$ cat config.mk
export PLATFORM = asap7
export DESIGN_NAME = seq_divider
export DESIGN_NICKNAME = d
export VERILOG_FILES = /design/src/rtl/seq_divider_pkg.sv /design/src/rtl/seq_divider_step.sv /design/src/rtl/seq_divider.sv
export SDC_FILE = /design/constraint.sdc
export NUM_CORES = 1
export LEC_CHECK = 0
export ABC_AREA = 1
export BUFFER_PORTS_ARGS = -buffer_cell BUFx2_ASAP7_75t_R
export CAP_MARGIN = 0
export CORE_MARGIN = 2
export CORE_UTILIZATION = 60
export CORNER = WC
export CTS_BUF_LIST = BUFx2_ASAP7_75t_R
export DETAILED_ROUTE_END_ITERATION = 12
export GPL_ROUTABILITY_DRIVEN = 0
export MAX_ROUTING_LAYER = M5
export PLACE_DENSITY_LB_ADDON = 0.12
export SYNTH_ARGS = -nofsm -noshare
export SYNTH_HDL_FRONTEND = slang
export SYNTH_SLANG_ARGS = --single-unit
$ cat constraint.sdc
# times in ps, capacitances in fF
create_clock -name clk -period 740 [get_ports clk]
set_clock_uncertainty 5 [all_clocks]
set_input_delay 74 -clock clk [delete_from_list [all_inputs] [get_ports clk]]
set_output_delay 74 -clock clk [all_outputs]
set_load 2 [all_outputs]
$ cat src/rtl/seq_divider_pkg.sv
// Shared constants and types for the sequential restoring divider.
// Latency: n/a (declarations only).
// Backpressure: n/a.
package seq_divider_pkg;

    localparam int DEFAULT_WIDTH = 16;

    typedef enum logic [1:0] {
        IDLE = 2'd0,
        CALC = 2'd1,
        DONE = 2'd2
    } div_state_t;

    // Error quotient is all ones; sliced down to WIDTH at the use site.
    localparam logic [63:0] ERR_QUOTIENT_ONES = '1;

endpackage

$ cat src/rtl/seq_divider_step.sv
// One restoring-division iteration: shift {R,Q} left, trial-subtract, restore.
// Latency: purely combinational.
// Backpressure: none; the owning FSM decides when to register the result.
module seq_divider_step
    import seq_divider_pkg::*;
#(
    parameter int WIDTH = DEFAULT_WIDTH
) (
    input  logic [WIDTH-1:0] r_cur,
    input  logic [WIDTH-1:0] q_cur,
    input  logic [WIDTH-1:0] divisor,
    output logic [WIDTH-1:0] r_next,
    output logic [WIDTH-1:0] q_next
);

    logic             carry;
    logic [WIDTH-1:0] r_sh;
    logic [WIDTH:0]   trial;
    logic             fits;

    // R < divisor on entry keeps {carry,r_sh} below 2*divisor, so trial's
    // top bit is a faithful sign.
    always_comb begin
        carry  = r_cur[WIDTH-1];
        r_sh   = {r_cur[WIDTH-2:0], q_cur[WIDTH-1]};
        trial  = {carry, r_sh} - {1'b0, divisor};
        fits   = ~trial[WIDTH];
        r_next = fits ? trial[WIDTH-1:0] : r_sh;
        q_next = {q_cur[WIDTH-2:0], fits};
    end

endmodule

$ cat src/rtl/seq_divider.sv
// 2W/W restoring divider, one quotient bit per clock; SEQ_DIVIDER_SIGNED_EN adds tc (two's complement).
// Latency: WIDTH+1 cycles from acceptance for a real divide, 1 cycle for divide-by-zero/overflow.
// Backpressure: result held in DONE until out_ready; in_ready only in IDLE, one bubble after handshake.
module seq_divider
    import seq_divider_pkg::*;
#(
    parameter int WIDTH = DEFAULT_WIDTH
) (
    input  logic               clk,
    input  logic               rst,
    input  logic               in_valid,
    output logic               in_ready,
    input  logic [2*WIDTH-1:0] dividend,
    input  logic [WIDTH-1:0]   divisor,
`ifdef SEQ_DIVIDER_SIGNED_EN
    input  logic               tc,
`endif
    output logic               out_valid,
    input  logic               out_ready,
    output logic [WIDTH-1:0]   quotient,
    output logic [WIDTH-1:0]   remainder,
    output logic               div_by_zero,
    output logic               overflow
);

    localparam int               CW    = $clog2(WIDTH + 1);
    localparam logic [WIDTH-1:0] ONES  = ERR_QUOTIENT_ONES[WIDTH-1:0];

    div_state_t       state_q, state_d;
    logic [WIDTH-1:0] r_q, q_q, dvs_q;
    logic [WIDTH-1:0] r_step, q_step;
    logic [CW-1:0]    cnt_q;
    logic             dbz_q, ovf_q;
    logic             accept, err_dbz, err_ovf;
    logic [2*WIDTH-1:0] dvd_mag;
    logic [WIDTH-1:0]   dvs_mag;

`ifdef SEQ_DIVIDER_SIGNED_EN
    localparam logic [WIDTH-1:0] HALF = {1'b1, {(WIDTH-1){1'b0}}};
    logic tc_q, qneg_q, rneg_q, dvd_neg, dvs_neg, sovf;

    assign dvd_neg = tc & dividend[2*WIDTH-1];
    assign dvs_neg = tc & divisor[WIDTH-1];
    assign dvd_mag = dvd_neg ? -dividend : dividend;
    assign dvs_mag = dvs_neg ? -divisor : divisor;
    // A negative result may reach -2^(W-1); a positive one only 2^(W-1)-1.
    assign sovf    = tc_q & (qneg_q ? (q_q > HALF) : (q_q >= HALF));
`else
    assign dvd_mag = dividend;
    assign dvs_mag = divisor;
`endif

    assign accept  = in_valid && (state_q == IDLE);
    assign err_dbz = (dvs_mag == '0);
    assign err_ovf = (dvd_mag[2*WIDTH-1:WIDTH] >= dvs_mag);

    seq_divider_step #(.WIDTH(WIDTH)) u_step (
        .r_cur   (r_q),
        .q_cur   (q_q),
        .divisor (dvs_q),
        .r_next  (r_step),
        .q_next  (q_step)
    );

    always_ff @(posedge clk or posedge rst) begin
        if (rst) state_q <= IDLE;
        else     state_q <= state_d;
    end

    always_comb begin
        state_d = state_q;
        case (state_q)
            IDLE:    if (accept) state_d = (err_dbz || err_ovf) ? DONE : CALC;
            CALC:    if (cnt_q == CW'(1)) state_d = DONE;
            DONE:    if (out_ready) state_d = IDLE;
            default: state_d = IDLE;
        endcase
    end

    always_ff @(posedge clk or posedge rst) begin
        if (rst) begin
            r_q    <= '0;
            q_q    <= '0;
            dvs_q  <= '0;
            cnt_q  <= '0;
            dbz_q  <= 1'b0;
            ovf_q  <= 1'b0;
`ifdef SEQ_DIVIDER_SIGNED_EN
            tc_q   <= 1'b0;
            qneg_q <= 1'b0;
            rneg_q <= 1'b0;
`endif
        end else begin
            case (state_q)
                IDLE: if (accept) begin
`ifdef SEQ_DIVIDER_SIGNED_EN
                    tc_q   <= tc;
                    qneg_q <= dvd_neg ^ dvs_neg;
                    rneg_q <= dvd_neg;
`endif
                    if (err_dbz) begin
                        dbz_q <= 1'b1;
                        q_q   <= ONES;
                        r_q   <= dividend[WIDTH-1:0];
                    end else if (err_ovf) begin
                        ovf_q <= 1'b1;
                        q_q   <= ONES;
                        r_q   <= '0;
                    end else begin
                        r_q   <= dvd_mag[2*WIDTH-1:WIDTH];
                        q_q   <= dvd_mag[WIDTH-1:0];
                        dvs_q <= dvs_mag;
                        cnt_q <= CW'(WIDTH);
                    end
                end
                CALC: begin
                    r_q   <= r_step;
                    q_q   <= q_step;
                    cnt_q <= cnt_q - CW'(1);
                end
                DONE: if (out_ready) begin
                    dbz_q <= 1'b0;
                    ovf_q <= 1'b0;
                end
                default: ;
            endcase
        end
    end

    always_comb begin
        in_ready    = (state_q == IDLE) && !rst;
        out_valid   = (state_q == DONE);
        quotient    = '0;
        remainder   = '0;
        div_by_zero = 1'b0;
        overflow    = 1'b0;
        if (out_valid) begin
            quotient    = q_q;
            remainder   = r_q;
            div_by_zero = dbz_q;
            overflow    = ovf_q;
`ifdef SEQ_DIVIDER_SIGNED_EN
            if (tc_q && !dbz_q && !ovf_q) begin
                if (sovf) begin
                    overflow  = 1'b1;
                    quotient  = ONES;
                    remainder = '0;
                end else begin
                    quotient  = qneg_q ? -q_q : q_q;
                    remainder = rneg_q ? -r_q : r_q;
                end
            end
`endif
        end
    end

endmodule

==> flow_summary.yaml, run 1 <==
run_status:
  outcome: "complete, no violations"
layout:
  fillers: 711
  final_cell_area_um2: 91.6
  nets: 883
  final_common_cell: "INVx1"
  utilization_pct: 70.5
  layout-drive-gt1-share_pct: 22.6
  syn2layout_area_growth_pct: 14.7
  mostFrequentLayoutCells: "120 x INVx1, 119 x BUFx2, 96 x OAI21x1, 89 x NAND2x1, 79 x AOI21x1"
  antenna_cells: 0
route:
  drc: 0
  avgViaCountPerCell: 6.86
  wire_per_inst_um: 2.01
  drt_iter0_markers: 162
  ant_nets: 0
  drt-total-wl_um: 1850
  first_pass_iters: 4
  vias: 6307
clock_network:
  clk_latency_ps: 94
  cts_buffers: 9
  cts_tree: "built"
  htree_levels: 3
  cts_setup_buffers: 0
  cts-root-buf: "BUFx2"
  clockBufferDepth: 2
  clock-sinks: 57
  cts.clk_slew.worst_paths_ps: 46
power:
  power_uw: 810
  ir_worst_vdd_mv: 3.78
  power_density_nw_per_um2: 8850
  leakage_uw: 0.830
sta:
  grt_setup_unrepaired: "false"
  worstMarginPinSlew_ps: 239
  setup_tns_ps: 0
  finalCritPeriodShare_pct: 85.1
  finalSetupViolations: 0
  clock.fmax_mhz: 1590
  slew_headroom_pct: 25.2
  fin_crit_ps: 630
  hold_viol: 0
  holdWs_ps: 8.58
  finalMaxSlewViolations: 0
logic_synthesis:
  syn-cell-area_um2: 79.8
  synthTopCellsByArea: "DFFASRHQNx1 27%, OAI21x1 14%, AOI21x1 12%"
  yosys_warnings: 1
  synthArstFlopShare_pct: 100
  avgSynthCellArea_um2: 0.117
  synthFlopType: "DFFASRHQNx1"
  seq_area_frac_synth_pct: 27.1
  yosysUniqueCellTypes: 30
  yosys.area.top_type: "DFFASRHQNx1"
  synth_top_cell_area_share_pct: 27.1
  synth_cells: 681
  ys_ff_latch: 57
placement:
  dp_hpwl_um: 1490
  numPortBuffers: 87
  placed_area_um2: 89.7
global_routing:
  overflow: 0
  grt_pass1_vias: 5966
  grt_max_degree: 35
  grt_pass1_wl_um: 2930
  grtUsageTotal_pct: 12.1
setup_path:
  startpoint_type: "flip-flop"
  crit_path_cell_trace: "NAND2x1 > INVx1 > FAx1 > INVx1 > NOR2x1 > OAI21x1 > OAI21x1 > AOI21x1 > XOR2x2 > NAND2x1 > NAND2x1 > AOI21x1"
  path_delay_family: "compound AO/OA/AOI/OAI gates"
  worst_setup_path_end_kind: "flip-flop"
  crit_type: "flip-flop to flip-flop"
  crit_top_cell: "NAND2x1"
  arrival_ps: 690
  critical_path_buf_inv_count: 2
  path_max_fanout: 13
  cp_slowest_cell: "DFFASRHQNx1"
  timing.critical_path.required_ps: 800
  critPathMaxStageDelay_ps: 130
floorplanning:
  io_pins: 88
  fp.coreArea_um2: 130
  start_util_pct: 61.5
  die_h_um: 15.5
  die_w_um: 15.5
  fp.dieArea_um2: 241
  row_count: 42
flow_run:
  maxCapViolations: 0
min_path:
  hold_class: "primary input to flip-flop"
[path summary, 6_finish.rpt]
check / cells past startpoint / from / to / slack, ps
max: 12 / q_q[15] / r_q[11] / 110
min: 3 / divisor[5] / dvs_q[5] / 9
max reg2reg: 12 / q_q[15] / r_q[11] / 110
min reg2reg: 1 / dbz_q / dbz_q / 79
max in group asynchronous: 4 / rst / dvs_q[4] / 514
min in group asynchronous: 3 / rst / q_q[6] / 19
[cell type report]
cell class / instances / area [um^2] / area share (%)
flip-flops and latches: 57 / 21.6 / 23.6
multi-input cells: 471 / 50.4 / 55.0
inverters: 125 / 5.55 / 6.07
clock buffers: 11 / 0.802 / 0.876
well taps: 84 / 2.45 / 2.68
clock inverters: 5 / 0.292 / 0.318
repair buffers: 109 / 7.96 / 8.69
tie cells: 57 / 2.49 / 2.72
[stage by stage]
stage               cells  setup WS, ps
global placement      893           132
global route          919          82.4
CTS                   912           109
finish                919           110
detailed placement    893           116
floorplan             737           143
[layer usage]
layer  track usage [%]  vias to the layer above  wire length [um]
M7                   -                        -                 0
M1                   -                     2412                 -
M4                3.71                       91               258
M5                3.71                        0               104
M3                18.5                      426               893
M2                19.6                     3378               590
M6                   -                        0                 0
[kinds of logic after synthesis]
logic type,count (synthesis),synth area share (%)
adders and majority gates,8,1.41
xor gates and xnor gates,40,8.07
and+or+nand+nor,205,23.1
DFF,57,27.1
other,1,0.0548
buffers and inverters,152,9.74
AOI/OAI and AO/OA,218,30.5
[synth_stat cells (3+ instances only)]
library cell  instances
AND4x1                3
INVx1               123
NAND3x1               3
XOR2x2               27
AND2x2               10
BUFx2                22
AND3x1               42
AOI21x1              79
XNOR2x2              11
NOR2x1               53
AO21x1               38
DFFASRHQNx1          57
NAND2x1              89
MAJx2                 7
OAI21x1              96
BUFx3                 3
[state kept, by name, indices dropped and copies added (netlist names)]
signal   cells
ovf_q        1
state_q      2
dvs_q       16
cnt_q        5
dbz_q        1
q_q         16
r_q         16
[tightest hold or removal path: cells and delay by family]
| kind | cells | cell delay, ps |
|---|---|---|
| compound gates | 1 | 17 |
| buf+inv | 2 | 46 |
[power by group]
part           leakage, uW  switching (uW)  internal, uW
Clock               0.0139            26.2          12.9
Combinational        0.680             356           243
Sequential           0.136            45.7           124
Total                0.830             428           381
[timing repair]
item                                    4_1_cts  5_1_grt
endpoints found under the setup margin        0        0
resized for setup                             0        0
endpoints found under the hold margin        25        7
hold buffers                                  3        7
Power figures use the tool's default switching activity.
==> inputs of run 2 (changes only) <==
==> constraint.sdc (replaced) <==
# times in ps, capacitances in fF
create_clock -name clk -period 615 [get_ports clk]
set_clock_uncertainty 5 [all_clocks]
set_input_delay 61.5 -clock clk [delete_from_list [all_inputs] [get_ports clk]]
set_output_delay 61.5 -clock clk [all_outputs]
set_load 2 [all_outputs]
==> run 2 against run 1 <==
Against the previous run: register-to-register slack worse by 79 ps; first-iteration DRC count down 40%; power up 20%; die area unchanged; maximum frequency up 7.9%; sequential power up 18%; non-clock buffer count up 16; sequential share of layout area down 0.29 points.
==> flow_summary.yaml, run 2 (same netlist as run 1, synthesis figures left out) <==
run_status:
  outcome: "complete, no violations"
sta:
  fin_crit_ps: 584
  hold_viol: 0
  clock.fmax_mhz: 1710
  grt_setup_unrepaired: "false"
  slew_headroom_pct: 26.1
  finalMaxSlewViolations: 0
  holdWs_ps: 8.19
  finalSetupViolations: 0
  setup_tns_ps: 0
  worstMarginPinSlew_ps: 236
  finalCritPeriodShare_pct: 94.9
setup_path:
  arrival_ps: 641
  r2r-start: "dvs_q[0]"
  startpoint_type: "flip-flop"
  rrSetupSlack_ps: 31
  rr_endpoint: "r_q[13]"
  cp_slowest_cell: "DFFASRHQNx1"
  timing.critical_path.required_ps: 672
  critPathMaxStageDelay_ps: 99
  r2r_cells: 13
  worst_setup_path_end_kind: "flip-flop"
  crit_path_cell_trace: "INVx1 > NAND2x1 > INVx1 > FAx1 > INVx1 > NOR2x1 > OAI21x1 > OAI21x1 > AOI21x1 > XOR2x2 > NAND2x1 > NAND2x1 > AOI21x1"
  path_max_fanout: 13
  crit_type: "flip-flop to flip-flop"
clock_network:
  htree_levels: 3
  cts_tree: "built"
  clock-sinks: 57
  cts_buffers: 9
  cts-root-buf: "BUFx2"
  clockBufferDepth: 2
  cts.clk_slew.worst_paths_ps: 43
  clk_latency_ps: 92
  cts_setup_buffers: 0
layout:
  final_common_cell: "BUFx2"
  mostFrequentLayoutCells: "133 x BUFx2, 120 x INVx1, 96 x OAI21x1, 89 x NAND2x1, 79 x AOI21x1"
  nets: 899
  layout-drive-gt1-share_pct: 23.9
  syn2layout_area_growth_pct: 16.1
  largestRegisters: "dvs_q: 16 flops, q_q: 16 flops, r_q: 16 flops"
  antenna_cells: 0
global_routing:
  overflow: 0
  grt_max_degree: 37
  grtUsageTotal_pct: 12.1
  grt_pass1_wl_um: 2930
  grt_pass1_vias: 6021
power:
  power_density_nw_per_um2: 10500
  ir_worst_vdd_mv: 4.01
  leakage_uw: 0.847
floorplanning:
  die_h_um: 15.5
  fp.coreArea_um2: 130
  start_util_pct: 61.5
  die_w_um: 15.5
  row_count: 42
  fp.dieArea_um2: 241
  io_pins: 88
route:
  ant_nets: 0
  first_pass_iters: 4
  wire_per_inst_um: 1.97
  drt_iter0_markers: 97
  wl_m3_um: 892
  wl_m2_um: 598
  drt-total-wl_um: 1840
  drc: 0
  vias: 6309
  avgViaCountPerCell: 6.76
  wl_m4_um: 251
min_path:
  hold_class: "primary input to flip-flop"
  min_to: "q_q[2]"
  min_path_cells: 4
  worstHoldStart: "dividend[2]"
placement:
  numPortBuffers: 87
  dp_hpwl_um: 1470
flow_run:
  maxCapViolations: 0
[run 2: changes by cell type in the layout (fill, tap and decap cells not counted)]
cell,change
BUFx3,+2
BUFx5,+1
INVx2,-3
BUFx2,+14
[run 2: area by class of cell]
class,count,area [um^2]
Clock buffer,12,0.875
Multi-Input combinational cell,471,50.4
Tap cell,84,2.45
Sequential cell,57,21.6
Fill cell,712,37.1
Clock inverter,2,0.117
Inverter,125,5.55
Timing Repair Buffer,125,9.20
Tie cell,57,2.49
[run 2: worst max-delay path, delay by kind of cell, from the launching register on]
family,cells,cell delay [ps]
AO/OA/AOI/OAI,4,120
XOR/XNOR,1,88
adder cells (fa/ha/maj),1,45
buffers and inverters,3,82
flip-flops,1,99
AND/OR/NAND/NOR,4,112
[run 2: timing repair]
| action | in CTS | in global routing |
|---|---|---|
| resized for setup | 0 | 0 |
| endpoints found under the hold margin | 38 | 10 |
| hold buffers | 16 | 7 |
[run 2: through the flow]
step	total power, uW	cell area (um^2)	worst slack, ps	util [%]	std cells
2_1_floorplan	835	82.3	18.0	-	737
3_3_place_gp	919	90.0	49.9	69.4	896
3_5_place_dp	928	90.0	38.0	69.4	896
4_1_cts	976	92.2	33.0	71.0	926
5_1_grt	1020	92.7	2.54	71.4	933
6_report	975	92.7	31.2	71.4	933
[run 2: worst max-delay path by stage]
stage               startpoint  endpoint  slack, ps  cells after the start
finish                dvs_q[0]   r_q[13]         31                     13
global route          dvs_q[0]   r_q[13]          3                     13
CTS                   dvs_q[0]   r_q[13]         33                     13
detailed placement    dvs_q[0]   r_q[13]         38                     13
global placement      dvs_q[0]   r_q[14]         50                     13
floorplan              q_q[15]   r_q[15]         18                     13
[run 2: metal layers]
layer | part of all wire, % | GRT usage, %
M7 | 0 | -
M6 | 0 | -
M5 | 5.1 | 3.56
M4 | 14 | 3.81
M3 | 49 | 18.7
M2 | 33 | 19.1
[run 2: where the power goes]
group          leakage (uW)  internal (uW)  total (uW)  switching, uW
logic                 0.698            296         728            431
clock network        0.0127           15.8        45.3           29.6
registers             0.136            150         201           51.2
==> inputs of run 3 (changes only) <==
--- a/config.mk
+++ b/config.mk
@@ -14,7 +14,6 @@
 export CTS_BUF_LIST = BUFx2_ASAP7_75t_R
 export DETAILED_ROUTE_END_ITERATION = 12
 export GPL_ROUTABILITY_DRIVEN = 0
-export MAX_ROUTING_LAYER = M5
 export PLACE_DENSITY_LB_ADDON = 0.12
 export SYNTH_ARGS = -nofsm -noshare
 export SYNTH_HDL_FRONTEND = slang
==> run 3 against run 2 <==
Against the previous run: wire length stayed put; design area hardly changed; critical endpoint is now r_q[0]; register-to-register slack about the same; highest routed layer unchanged.
==> flow_summary.yaml, run 3 (same netlist as run 1, synthesis figures left out) <==
setup_path:
  critical_path_buf_inv_count: 3
  crit_type: "flip-flop to flip-flop"
  crit_path_cell_trace: "INVx1 > NAND2x1 > INVx1 > FAx1 > INVx1 > NOR2x1 > OAI21x1 > OAI21x1 > AOI21x1 > XOR2x2 > NAND2x1 > NAND2x1 > AOI21x1"
  startpoint_type: "flip-flop"
  path_delay_family: "compound AO/OA/AOI/OAI gates"
  path_max_fanout: 14
  timing.critical_path.required_ps: 670
  worst_setup_path_end_kind: "flip-flop"
  cp_slowest_cell: "DFFASRHQNx1"
  arrival_ps: 640
  critPathMaxStageDelay_ps: 99
route:
  drc: 0
  vias: 6365
  wire_per_inst_um: 1.97
  avgViaCountPerCell: 6.82
  drt-total-wl_um: 1840
  drt_iter0_markers: 89
  ant_nets: 0
  first_pass_iters: 4
power:
  p_int_uw: 461
  ir_worst_vdd_mv: 4.88
  switchingPower_uw: 515
  pwr-share-comb_pct: 74.6
  power_density_nw_per_um2: 10500
  leakage_uw: 0.846
  clockPowerShare_pct: 4.8
  pwr-share-seq_pct: 20.6
  switching_share_pct: 52.7
layout:
  syn2layout_area_growth_pct: 16.1
  nets: 897
  fillers: 737
  layout-drive-gt1-share_pct: 23.9
  stdcell_count: 933
  mostFrequentLayoutCells: "130 x BUFx2, 120 x INVx1, 96 x OAI21x1, 89 x NAND2x1, 79 x AOI21x1"
  utilization_pct: 71.4
  antenna_cells: 0
  final_common_cell: "BUFx2"
  largestRegisters: "dvs_q: 16 flops, q_q: 16 flops, r_q: 16 flops"
global_routing:
  overflow: 0
  grt_pass1_vias: 5904
  grt_max_degree: 37
  grt-busiest-layer: "M2"
  grtUsageTotal_pct: 9.26
  gr-usage-m3_pct: 19.3
  grt_pass1_wl_um: 2950
  gr-usage-m2_pct: 19.5
  grtUsagem4_pct: 3.61
min_path:
  hold_class: "primary input to flip-flop"
placement:
  dpl.cell_count: 896
  numPortBuffers: 87
  dp_hpwl_um: 1470
clock_network:
  htree_levels: 3
  ctsResizeCount: 0
  cts_setup_buffers: 0
  cts.clk_slew.worst_paths_ps: 46
  clockBufferDepth: 2
  clock-sinks: 57
  cts-root-buf: "BUFx2"
  clk_latency_ps: 97
  cts_tree: "built"
  cts_buffers: 9
sta:
  finalSetupViolations: 0
  setup_tns_ps: 0
  finalMaxSlewViolations: 0
  hold_viol: 0
  slew_headroom_pct: 26.5
  holdWs_ps: 8.67
  grt_setup_unrepaired: "false"
  fin_crit_ps: 585
  clock.fmax_mhz: 1710
  finalCritPeriodShare_pct: 95.1
  worstMarginPinSlew_ps: 235
floorplanning:
  die_w_um: 15.5
  row_count: 42
  fp.coreArea_um2: 130
  start_util_pct: 61.5
  io_pins: 88
  fp.dieArea_um2: 241
  die_h_um: 15.5
run_status:
  outcome: "complete, no violations"
flow_run:
  maxCapViolations: 0
==> run 3: cell count changes in the layout (fill, tap and decap cells not counted) <==
cell   previous run  this run
BUFx2           133       130
INVx2             6         9
==> run 3: repair_timing <==
item                                    in CTS  in global routing
endpoints found under the setup margin       0                  1
hold buffers                                16                  5
endpoints found under the hold margin       38                  6
==> run 3: metrics by stage <==
stage          power, uW  worst slack, ps  instance area [um^2]
5_1_grt             1020            0.903                  92.7
6_report             977             30.4                  92.7
3_3_place_gp         919             49.7                  90.0
3_5_place_dp         928             38.6                  90.0
2_1_floorplan        835             18.0                  82.3
4_1_cts              977             27.9                  92.3
==> run 3: worst register-to-register path, stage delays in order, from the launching register on <==
cell and delay [ps]:
DFFASRHQNx1 99, INVx1 30, NAND2x1 28, INVx1 24, FAx1 46, INVx1 28
NOR2x1 22, OAI21x1 23, OAI21x1 41, AOI21x1 37, XOR2x2 90, NAND2x1 38
NAND2x1 21, AOI21x1 20
==> run 3: cell type report <==
| class | instances | area, um^2 | share of cell area [%] |
|---|---|---|---|
| timing repair buffer | 123 | 9.05 | 9.77 |
| sequential | 57 | 21.6 | 23.3 |
| tap | 84 | 2.45 | 2.64 |
| clock inverter | 5 | 0.292 | 0.315 |
| tie | 57 | 2.49 | 2.69 |
| inverter | 125 | 5.55 | 6.00 |
| clock buffer | 11 | 0.802 | 0.865 |
| multi-input combinational | 471 | 50.4 | 54.4 |
==> run 3: worst paths after layout <==
check                           end  cells after the start   startpoint  slack [ps]
max                          r_q[0]                     13     dvs_q[0]          30
min                          q_q[7]                      4  dividend[7]           9
max reg2reg                  r_q[0]                     13     dvs_q[0]          30
min reg2reg                   ovf_q                      1        ovf_q          78
max in group asynchronous  dvs_q[8]                      5          rst         380
min in group asynchronous    q_q[8]                      4          rst          31
==> run 3: power by group through the flow <==
stage / combinational (uW) / clock, uW / sequential [uW]
after global routing: 764 / 50.4 / 205
after global placement: 717 / 0 / 203
after CTS: 728 / 47.3 / 201
after detailed placement: 724 / 0 / 204
final: 728 / 47.1 / 201
after floorplan: 638 / 0 / 197
==> run 3: metal layers <==
metal / part of all wire, % / up-vias / wire length [um]
M5: 3.5 / 0 / 65
M7: 0 / - / 0
M6: 0 / 0 / 0
M4: 13 / 70 / 236
M3: 50 / 432 / 925
M1: - / 2441 / -
M2: 33 / 3422 / 610
